## src/rtl/food_if.sv

```systemverilog
// ----------------------------------------------------------------------------
// food_if : signal bundle between the snake game controller and food_unit.
//   master modport : game controller side (drives game_state, move_tick,
//                    head_x/head_y, occ; receives query/food/eat signals)
//   slave modport  : food_unit side (the mirror image)
// Signals:
//   game_state  2-bit shared game state (00 play, 01 pause, 10 restart, 11 over)
//   move_tick   one-cycle strobe, head_x/head_y just updated
//   head_x/y    snake head position
//   occ         body occupancy answer for the last query
//   query_valid one-cycle occupancy query strobe, cand_x/cand_y = cell asked
//   food_valid  food placed and live at food_x/food_y
//   get_food    one-cycle eat pulse for the score stage
// ----------------------------------------------------------------------------
interface food_if #(
   parameter int X_W = 6,
   parameter int Y_W = 5
);
   logic [1:0]     game_state;
   logic           move_tick;
   logic [X_W-1:0] head_x;
   logic [Y_W-1:0] head_y;
   logic           occ;
   logic           query_valid;
   logic [X_W-1:0] cand_x;
   logic [Y_W-1:0] cand_y;
   logic           food_valid;
   logic [X_W-1:0] food_x;
   logic [Y_W-1:0] food_y;
   logic           get_food;

   modport master (
      output game_state, move_tick, head_x, head_y, occ,
      input  query_valid, cand_x, cand_y, food_valid, food_x, food_y, get_food
   );

   modport slave (
      input  game_state, move_tick, head_x, head_y, occ,
      output query_valid, cand_x, cand_y, food_valid, food_x, food_y, get_food
   );
endinterface

```

## src/rtl/food_unit.sv

```systemverilog
// ----------------------------------------------------------------------------
// food_unit : snake-game food manager.
//   Draws pseudo-random candidate cells from a 16-bit LFSR, asks the body
//   store whether each in-grid candidate is occupied (one-cycle query), arms
//   the first free cell that is not the head, and emits a one-cycle get_food
//   when the head lands on the food during a move tick while playing.
// Ports:
//   clk  system clock
//   rst  asynchronous active-high reset
//   bus  food_if.slave (game_state, move_tick, head_x/y, occ in;
//        query_valid, cand_x/y, food_valid, food_x/y, get_food out)
// ----------------------------------------------------------------------------
module food_unit #(
   parameter int          GRID_W    = 40,
   parameter int          GRID_H    = 30,
   parameter int          X_W       = 6,
   parameter int          Y_W       = 5,
   parameter logic [15:0] LFSR_SEED = 16'hACE1
) (
   input logic   clk,
   input logic   rst,
   food_if.slave bus
);

   typedef enum logic [1:0] {
      ST_IDLE  = 2'd0,
      ST_PLACE = 2'd1,
      ST_CHECK = 2'd2,
      ST_ARMED = 2'd3
   } state_t;

   localparam logic [1:0]   GS_PLAY    = 2'b00;
   localparam logic [1:0]   GS_RESTART = 2'b10;
   // one extra bit so a grid size equal to 2**W still compares correctly
   localparam logic [X_W:0] GRID_W_L   = GRID_W[X_W:0];
   localparam logic [Y_W:0] GRID_H_L   = GRID_H[Y_W:0];

   state_t         r_state;
   state_t         w_next_state;
   logic [15:0]    r_lfsr;
   logic [15:0]    w_lfsr_next;
   logic [X_W-1:0] w_lfsr_x;
   logic [Y_W-1:0] w_lfsr_y;
   logic           w_in_grid;
   logic           w_play;
   logic           w_restart;
   logic           w_reject;
   logic           w_eat;

   logic           r_query_valid, w_query_valid;
   logic [X_W-1:0] r_cand_x,      w_cand_x;
   logic [Y_W-1:0] r_cand_y,      w_cand_y;
   logic           r_food_valid,  w_food_valid;
   logic [X_W-1:0] r_food_x,      w_food_x;
   logic [Y_W-1:0] r_food_y,      w_food_y;
   logic           r_get_food,    w_get_food;

   // Fibonacci LFSR, taps 16,14,13,11 (bits 15,13,12,10)
   assign w_lfsr_next = {r_lfsr[14:0], r_lfsr[15] ^ r_lfsr[13] ^ r_lfsr[12] ^ r_lfsr[10]};
   assign w_lfsr_x    = r_lfsr[X_W-1:0];
   assign w_lfsr_y    = r_lfsr[8+Y_W-1:8];
   assign w_in_grid   = ({1'b0, w_lfsr_x} < GRID_W_L) && ({1'b0, w_lfsr_y} < GRID_H_L);
   assign w_play      = (bus.game_state == GS_PLAY);
   assign w_restart   = (bus.game_state == GS_RESTART);
   // a candidate under the head is rejected even if the body store says free
   assign w_reject    = bus.occ || ((r_cand_x == bus.head_x) && (r_cand_y == bus.head_y));
   assign w_eat       = bus.move_tick && (bus.head_x == r_food_x) && (bus.head_y == r_food_y);

   // State, LFSR and registered outputs
   always_ff @(posedge clk or posedge rst) begin
      if (rst) begin
         r_state       <= ST_IDLE;
         r_lfsr        <= LFSR_SEED;
         r_query_valid <= 1'b0;
         r_cand_x      <= '0;
         r_cand_y      <= '0;
         r_food_valid  <= 1'b0;
         r_food_x      <= '0;
         r_food_y      <= '0;
         r_get_food    <= 1'b0;
      end else begin
         r_state       <= w_next_state;
         r_lfsr        <= w_lfsr_next;
         r_query_valid <= w_query_valid;
         r_cand_x      <= w_cand_x;
         r_cand_y      <= w_cand_y;
         r_food_valid  <= w_food_valid;
         r_food_x      <= w_food_x;
         r_food_y      <= w_food_y;
         r_get_food    <= w_get_food;
      end
   end

   // Next-state logic; restart wins over everything, pause/over freezes
   always_comb begin
      w_next_state = r_state;
      if (w_restart) begin
         w_next_state = ST_IDLE;
      end else begin
         case (r_state)
            ST_IDLE: begin
               if (w_play) w_next_state = ST_PLACE;
               else        w_next_state = ST_IDLE;
            end
            ST_PLACE: begin
               if (w_play && w_in_grid) w_next_state = ST_CHECK;
               else                     w_next_state = ST_PLACE;
            end
            ST_CHECK: begin
               if (!w_play)       w_next_state = ST_CHECK;
               else if (w_reject) w_next_state = ST_PLACE;
               else               w_next_state = ST_ARMED;
            end
            ST_ARMED: begin
               if (w_play && w_eat) w_next_state = ST_PLACE;
               else                 w_next_state = ST_ARMED;
            end
            default: w_next_state = ST_IDLE;
         endcase
      end
   end

   // Next values of the registered outputs; pulses default low, data holds
   always_comb begin
      w_query_valid = 1'b0;
      w_get_food    = 1'b0;
      w_cand_x      = r_cand_x;
      w_cand_y      = r_cand_y;
      w_food_valid  = r_food_valid;
      w_food_x      = r_food_x;
      w_food_y      = r_food_y;
      if (w_restart) begin
         w_food_valid = 1'b0;
      end else begin
         case (r_state)
            ST_PLACE: begin
               if (w_play && w_in_grid) begin
                  w_cand_x      = w_lfsr_x;
                  w_cand_y      = w_lfsr_y;
                  w_query_valid = 1'b1;
               end else begin
                  w_query_valid = 1'b0;
               end
            end
            ST_CHECK: begin
               if (w_play && !w_reject) begin
                  w_food_x     = r_cand_x;
                  w_food_y     = r_cand_y;
                  w_food_valid = 1'b1;
               end else begin
                  w_food_valid = r_food_valid;
               end
            end
            ST_ARMED: begin
               if (w_play && w_eat) begin
                  w_get_food   = 1'b1;
                  w_food_valid = 1'b0;
               end else begin
                  w_get_food   = 1'b0;
               end
            end
            default: begin
               w_get_food = 1'b0;
            end
         endcase
      end
   end

   assign bus.query_valid = r_query_valid;
   assign bus.cand_x      = r_cand_x;
   assign bus.cand_y      = r_cand_y;
   assign bus.food_valid  = r_food_valid;
   assign bus.food_x      = r_food_x;
   assign bus.food_y      = r_food_y;
   assign bus.get_food    = r_get_food;

endmodule

```

## src/flat_wrapper.sv

```systemverilog
// flat-port wrapper written by rule: the top's interface ports become plain ports
module food_unit_flat 
#(
   parameter int          GRID_W    = 40,
   parameter int          GRID_H    = 30,
   parameter int          X_W       = 6,
   parameter int          Y_W       = 5,
   parameter logic [15:0] LFSR_SEED = 16'hACE1
)
  (clk, rst, bus_game_state, bus_move_tick, bus_head_x, bus_head_y, bus_occ, bus_query_valid, bus_cand_x, bus_cand_y, bus_food_valid, bus_food_x, bus_food_y, bus_get_food);
  food_if #(.X_W(X_W), .Y_W(Y_W)) bus_i ();
  input logic clk;
  input logic rst;
  input wire logic [$bits(bus_i.game_state)-1:0] bus_game_state;
  input wire logic [$bits(bus_i.move_tick)-1:0] bus_move_tick;
  input wire logic [$bits(bus_i.head_x)-1:0] bus_head_x;
  input wire logic [$bits(bus_i.head_y)-1:0] bus_head_y;
  input wire logic [$bits(bus_i.occ)-1:0] bus_occ;
  output wire logic [$bits(bus_i.query_valid)-1:0] bus_query_valid;
  output wire logic [$bits(bus_i.cand_x)-1:0] bus_cand_x;
  output wire logic [$bits(bus_i.cand_y)-1:0] bus_cand_y;
  output wire logic [$bits(bus_i.food_valid)-1:0] bus_food_valid;
  output wire logic [$bits(bus_i.food_x)-1:0] bus_food_x;
  output wire logic [$bits(bus_i.food_y)-1:0] bus_food_y;
  output wire logic [$bits(bus_i.get_food)-1:0] bus_get_food;
  assign bus_i.game_state = bus_game_state;
  assign bus_i.move_tick = bus_move_tick;
  assign bus_i.head_x = bus_head_x;
  assign bus_i.head_y = bus_head_y;
  assign bus_i.occ = bus_occ;
  assign bus_query_valid = bus_i.query_valid;
  assign bus_cand_x = bus_i.cand_x;
  assign bus_cand_y = bus_i.cand_y;
  assign bus_food_valid = bus_i.food_valid;
  assign bus_food_x = bus_i.food_x;
  assign bus_food_y = bus_i.food_y;
  assign bus_get_food = bus_i.get_food;
  food_unit #(.GRID_W(GRID_W), .GRID_H(GRID_H), .X_W(X_W), .Y_W(Y_W), .LFSR_SEED(LFSR_SEED)) u_core (.clk(clk), .rst(rst), .bus(bus_i));
endmodule
```

## config.mk

```make
export PLATFORM = asap7
export DESIGN_NAME = food_unit_flat
export DESIGN_NICKNAME = d
export VERILOG_FILES = /design/src/rtl/food_if.sv /design/src/rtl/food_unit.sv /design/src/flat_wrapper.sv
export SDC_FILE = /design/constraint.sdc
export NUM_CORES = 1
export LEC_CHECK = 0
export ABC_AREA = 1
export BUFFER_PORTS_ARGS = -buffer_cell BUFx4_ASAP7_75t_R
export CORE_ASPECT_RATIO = 2
export CORE_MARGIN = 1.5
export CORE_UTILIZATION = 60
export CORNER = BC
export CTS_CLUSTER_DIAMETER = 40
export CTS_CLUSTER_SIZE = 28
export DETAILED_ROUTE_END_ITERATION = 12
export PLACE_DENSITY = 0.89
export SYNTH_ARGS = -nofsm -noshare
export SYNTH_HDL_FRONTEND = slang
export SYNTH_SLANG_ARGS = --single-unit
export TNS_END_PERCENT = 100
```

## constraint.sdc

```tcl
# times in ps, capacitances in fF
create_clock -name clk -period 260 [get_ports clk]
set_input_delay 39 -clock clk [delete_from_list [all_inputs] [get_ports clk]]
set_output_delay 39 -clock clk [all_outputs]
set_load 1 [all_outputs]
```

==> flow_summary.ini, run 1 <==
[synth]
syn_inst = 215
synth_area_um2 = 34.0
synth_cell_types = 25
synth_xor_area_share_pct = 11.8
async_flop_share_pct = 100
synth_warnings = 1
syn_area_per_cell_um2 = 0.158
synth_comb_area_leader = simple AND/OR/NAND/NOR gates
synth-seq-cells = 43
synth-simple-area-share_pct = 22.1
ys_seq_area_share_pct = 48.0
synth-compound-area-share_pct = 9.52
synth_fa_ha_area_share_pct = 0
ys.flop_type = DFFASRHQNx1

[routing]
wl_m2_um = 167
wl_m3_um = 331
post_drt_wl_per_cell_um = 1.50
routed-wl-m4_um = 39
vias = 1954
drt_iter0_drc = 56
via_per_inst = 5.16
drcViolationCount = 0
wl_um = 567
antenna_left = 0
dr.pass1.iters = 2

[timing]
rsz0062_at_grt = no
hold_viol = 0
min_period_over_period_pct = 86.4
max_slew_margin_pct = 68.9
max_freq_ghz = 4.45
timing.hold.ws_ps = 19.8
setup_viol = 0
worst_pin_slew_ps = 99.4
fin_tns_setup_ps = 0
report.final.slew_viol_count = 0
layout_min_cycle_time_ps = 225
fin_worst_skew_ps = 4.03

[die]
dieArea_um2 = 114
die_y_um = 13.6
die_x_um = 8.32
io_pins = 42
rows = 38
core_region_area_um2 = 54.3
start_util_pct = 62.6

[clock_network]
ctsRootBufferMaster = BUFx2
cts.repair.resized = 0
cts_setup_buffers = 0
cts-htree-levels = 2
cts_buffers = 5
cts.clk_slew.worst_paths_ps = 28
clock_latency_ps = 40
cts_tree = done
cts-hold-fix-buffers = 0
max-clock-path-buffers = 2
cts_sinks = 43

[cells_and_area]
diodes = 0
drive_above_1_share_pct = 38.9
final_nets = 319
finish.utilization_pct = 78.2
syn_to_final_growth_pct = 24.9
fillCellCount = 258

[min_path]
hold_class = primary input to flip-flop

[global_route]
grt_pass1_vias = 2003
grt_pass1_wl_um = 953
grt_max_degree = 44
grt_use_total_pct = 6.75
grt-ovfl-total = 0

[worst_setup_path]
cp_slowest_cell = DFFASRHQNx1
cpPeakStageDelay_ps = 55
endpoint_kind = flip-flop
path_buf_inv = 0
startpoint_type = flip-flop
critical_path_class = flip-flop to flip-flop
crit_required_ps = 287
cp.arrival_ps = 252
path_max_fanout = 13
crit_chain = XOR2x2, NAND2x1, NOR2x2, NAND3x2, NAND2x2, NOR2x2, NOR2x2
crit_top_cell = NOR2x2
path_delay_family = simple AND/OR/NAND/NOR gates

[power]
ir_drop_v = 0.00955
p_total_w = 0.000731
p_per_area_nw_per_um2 = 17200
p_leak_nw = 20.6

[run]
drv_cap = 0

[outcome]
status = finished clean

[placed_design]
gp_congestion = 0.547
dpl.hpwl_um = 487
port_buffers = 41
-- sequential cells by signal, summed over array words and instances, names as in the netlist --
| name | count |
|---|---|
| u_core.r_state | 2 |
| u_core.bus.cand_y | 5 |
| u_core.bus.food_valid | 1 |
| u_core.bus.query_valid | 1 |
| u_core.bus.food_x | 6 |
| u_core.r_lfsr | 16 |
| u_core.bus.cand_x | 6 |
| u_core.bus.food_y | 5 |
| u_core.bus.get_food | 1 |
-- Yosys cell counts, types with 2 or more instances --
library cell | instances | area, um2
AO21x1 | 4 | 0.350
AO21x2 | 8 | 0.816
AOI21x1 | 14 | 1.63
BUFx3 | 2 | 0.175
BUFx6f | 2 | 0.292
DFFASRHQNx1 | 43 | 16.3
INVx1 | 43 | 1.88
INVx2 | 5 | 0.292
NAND2x1 | 7 | 0.612
NAND2x2 | 5 | 0.729
NOR2x1 | 24 | 2.10
NOR2x2 | 19 | 2.77
NOR3x1 | 2 | 0.321
OA21x2 | 2 | 0.204
OAI21x1 | 2 | 0.233
XNOR2x2 | 3 | 0.481
XOR2x2 | 22 | 3.53
-- final timing paths --
check                                        endpoint            startpoint  cells past startpoint  slack (ps)
worst max-delay path             u_core.bus.food_x[0]  u_core.bus.cand_x[0]                      7          35
worst min-delay path            u_core.bus.food_valid     bus_game_state[0]                      3          20
worst max register to register   u_core.bus.food_x[0]  u_core.bus.cand_x[0]                      7          35
worst min register to register      u_core.r_lfsr[15]     u_core.r_lfsr[14]                      1          29
max in group asynchronous            u_core.r_lfsr[5]                   rst                      3         179
min in group asynchronous           u_core.r_lfsr[14]                   rst                      3          33
-- layer usage --
layer	up-vias	part of all wire, %	GRT usage [%]
M1	760	-	-
M2	1060	29	12.1
M3	102	58	15.5
M4	32	6.9	2.16
M5	0	5.1	2.82
M6	0	0	0
M7	-	0	0
-- layout make-up --
cell class | count | area (um2) | area share, %
sequential | 43 | 16.3 | 38.4
tap | 76 | 2.22 | 5.22
tie | 43 | 1.88 | 4.43
multi-input combinational | 118 | 14.7 | 34.7
timing repair buffer | 43 | 4.36 | 10.3
inverter | 48 | 2.17 | 5.12
clock buffer | 8 | 0.787 | 1.85
-- power by group --
group / switching [W] / internal [W]
clock: 0.0000761 / 0.0000654
combinational: 0.000150 / 0.000183
sequential: 0.0000306 / 0.000225
-- placed cells by master, fill, tap and decap left out --
cell type / instances
NAND2x1: 7
NOR3x1: 2
NAND3x2: 1
AOI21x1: 14
NAND2x2: 5
AND4x2: 1
INVx2: 5
INVx1: 43
AND3x4: 1
DFFASRHQNx1: 43
NOR2x1: 24
AND4x1: 1
AO21x2: 8
TIEHIx1: 43
OAI21x1: 2
AO21x1: 4
NOR2x2: 19
BUFx4: 41
BUFx3: 2
XNOR2x2: 3
XOR2x2: 22
BUFx2: 6
OR3x1: 1
NAND3x1: 1
BUFx8: 2
OA21x2: 2
-- worst min-delay path, stage by stage --
cell     delay [ps]
BUFx4            18
NOR2x1           11
AOI21x1           7
-- through the flow --
step / worst slack, ps / std cells / cell area, um2
floorplan: 88.8 / 257 / 35.8
global placement: 38.8 / 371 / 41.7
detailed placement: 36.1 / 371 / 41.7
CTS: 35.4 / 379 / 42.5
global route: 27.8 / 379 / 42.5
finish: 35.3 / 379 / 42.5
-- cells by family after synthesis --
logic type             after synthesis
XOR/XNOR                            25
other                                1
AO/OA/AOI/OAI                       30
AND/OR/NAND/NOR                     63
buffers and inverters               53
flip-flops                          43
Power figures use the tool's default switching activity.
==> inputs of run 2 (changes only) <==
BUFFER_PORTS_ARGS = default   (was -buffer_cell BUFx4_ASAP7_75t_R)
DONT_BUFFER_PORTS = 1   (was default)
PLACE_DENSITY = 0.82   (was 0.89)
SKIP_CTS_REPAIR_TIMING = 1   (was default)
==> flow_summary.ini, run 2 (synthesis gave the netlist of run 1 again) <==
[outcome]
status = finished clean

[die]
start_util_pct = 62.6
die_x_um = 8.32
rows = 38
core_region_area_um2 = 54.3
io_pins = 42
die_y_um = 13.6
dieArea_um2 = 114

[power]
power_frac_seq_pct = 38.9
p_per_area_nw_per_um2 = 17000
internal_power_w = 0.000405
combPwrFrac_pct = 39.3
p_leak_nw = 17.4
power.switching_w = 0.000252
swShare_pct = 38.4
pwr-share-clk_pct = 21.8
ir_drop_v = 0.0109

[timing]
max_freq_ghz = 4.55
layout_min_cycle_time_ps = 220
max_slew_margin_pct = 57.8
report.final.slew_viol_count = 0
hold_viol = 0
setup_viol = 0
rsz0062_at_grt = no
fin_tns_setup_ps = 0
min_period_over_period_pct = 84.5
fin_worst_skew_ps = 5.12
worst_pin_slew_ps = 135
timing.hold.ws_ps = 8.77

[worst_setup_path]
startpoint_type = flip-flop
worstReg2RegStart = u_core.bus.cand_x[1]
endpoint_kind = flip-flop
crit_required_ps = 288
startpoint = u_core.bus.cand_x[1]
crit_chain = XOR2x2, NAND2x1, NOR2x2, NAND3x2, NAND2x2, NOR2x2, NOR2x2
crit_top_cell = NOR2x2
critical_path_class = flip-flop to flip-flop
cpPeakStageDelay_ps = 54
cp_slowest_cell = DFFASRHQNx1
cp.arrival_ps = 248
path_max_fanout = 13
r2r_slack_ps = 40

[placed_design]
dpl.hpwl_um = 454
port_buffers = 0
gp_congestion = 0.499

[routing]
via_per_inst = 5.22
wl_m3_um = 295
antenna_left = 0
wl_um = 533
post_drt_wl_per_cell_um = 1.56
drcViolationCount = 0
vias = 1786
routed-wl-m4_um = 55
wl_m2_um = 143
drt_iter0_drc = 35
dr.pass1.iters = 3

[global_route]
grt-ovfl-total = 0
grt_max_degree = 24
grt_pass1_vias = 1802
grt_use_total_pct = 6.17
grt_pass1_wl_um = 848

[clock_network]
clock_latency_ps = 42
cts_buffers = 5
cts_tree = done
ctsRootBufferMaster = BUFx2
max-clock-path-buffers = 2
cts.clk_slew.worst_paths_ps = 30
cts_sinks = 43
cts-htree-levels = 2

[cells_and_area]
multi_input_area_um2 = 14.7
drive_above_1_share_pct = 30.5
fillCellCount = 286
layout_common_cells = 43 x INVx1, 43 x DFFASRHQNx1, 43 x TIEHIx1, 24 x NOR2x1, 22 x XOR2x2
final_nets = 282
largest-register = u_core.r_lfsr
largest_reg_flops = 16
diodes = 0
syn_to_final_growth_pct = 13.5
regArea_um2 = 16.3

[min_path]
min_from = bus_game_state[0]
hold_class = primary input to flip-flop

[run]
drv_cap = 0
## run 2: cell types whose count changed in the layout (fill, tap and decap cells not counted), sizes merged
cell	change
INV	+2
BUF	-39
## run 2: cell type report
type                    count  share of cell area [%]
clock buffers               6                    1.55
clock inverters             2                   0.454
inverters                  48                    5.63
multi-input cells         118                    38.2
flip-flops and latches     43                    42.3
well taps                  76                    5.74
tie cells                  43                    4.88
repair buffers              6                    1.28
## run 2: final timing paths
check / end / cells after the start
setup / recovery: u_core.bus.food_x[4] / 7
hold / removal: u_core.r_state[0] / 2
setup reg to reg: u_core.bus.food_x[4] / 7
hold reg to reg: u_core.r_lfsr[12] / 1
max in group asynchronous: u_core.bus.food_y[1] / 2
min in group asynchronous: u_core.r_lfsr[9] / 1
## run 2: through the flow
stage	worst slack, ps	power (W)	area, um2	instances	utilization, %
after detailed placement	46.0	0.000522	37.7	332	69.4
final	40.3	0.000657	38.6	342	71.1
after CTS	40.9	0.000663	38.4	340	70.8
after global routing	31.0	0.000682	38.6	342	71.1
after floorplan	88.8	0.000498	35.8	257	-
after global placement	48.5	0.000518	37.7	332	69.4
## run 2: power by group through the flow
stage / Clock [W] / Sequential [W] / Combinational (W)
5_1_grt: 0.000153 / 0.000258 / 0.000271
2_1_floorplan: 0 / 0.000259 / 0.000239
6_report: 0.000144 / 0.000256 / 0.000258
3_5_place_dp: 0 / 0.000262 / 0.000261
3_3_place_gp: 0 / 0.000260 / 0.000258
4_1_cts: 0.000146 / 0.000256 / 0.000261
## run 2: critical path: cells and delay by family (launching register included)
family,cells,cell delay [ps]
and+or+nand+nor,6,117
DFF,1,54
xor gates and xnor gates,1,29
## run 2: per-layer routing
metal	share of wire [%]	GRT usage, %	vias up
M1	-	-	686
M2	27	10.2	967
M6	0	0	0
M3	55	14.0	105
M5	7.1	3.00	0
M7	0	0	-
M4	10	2.82	28
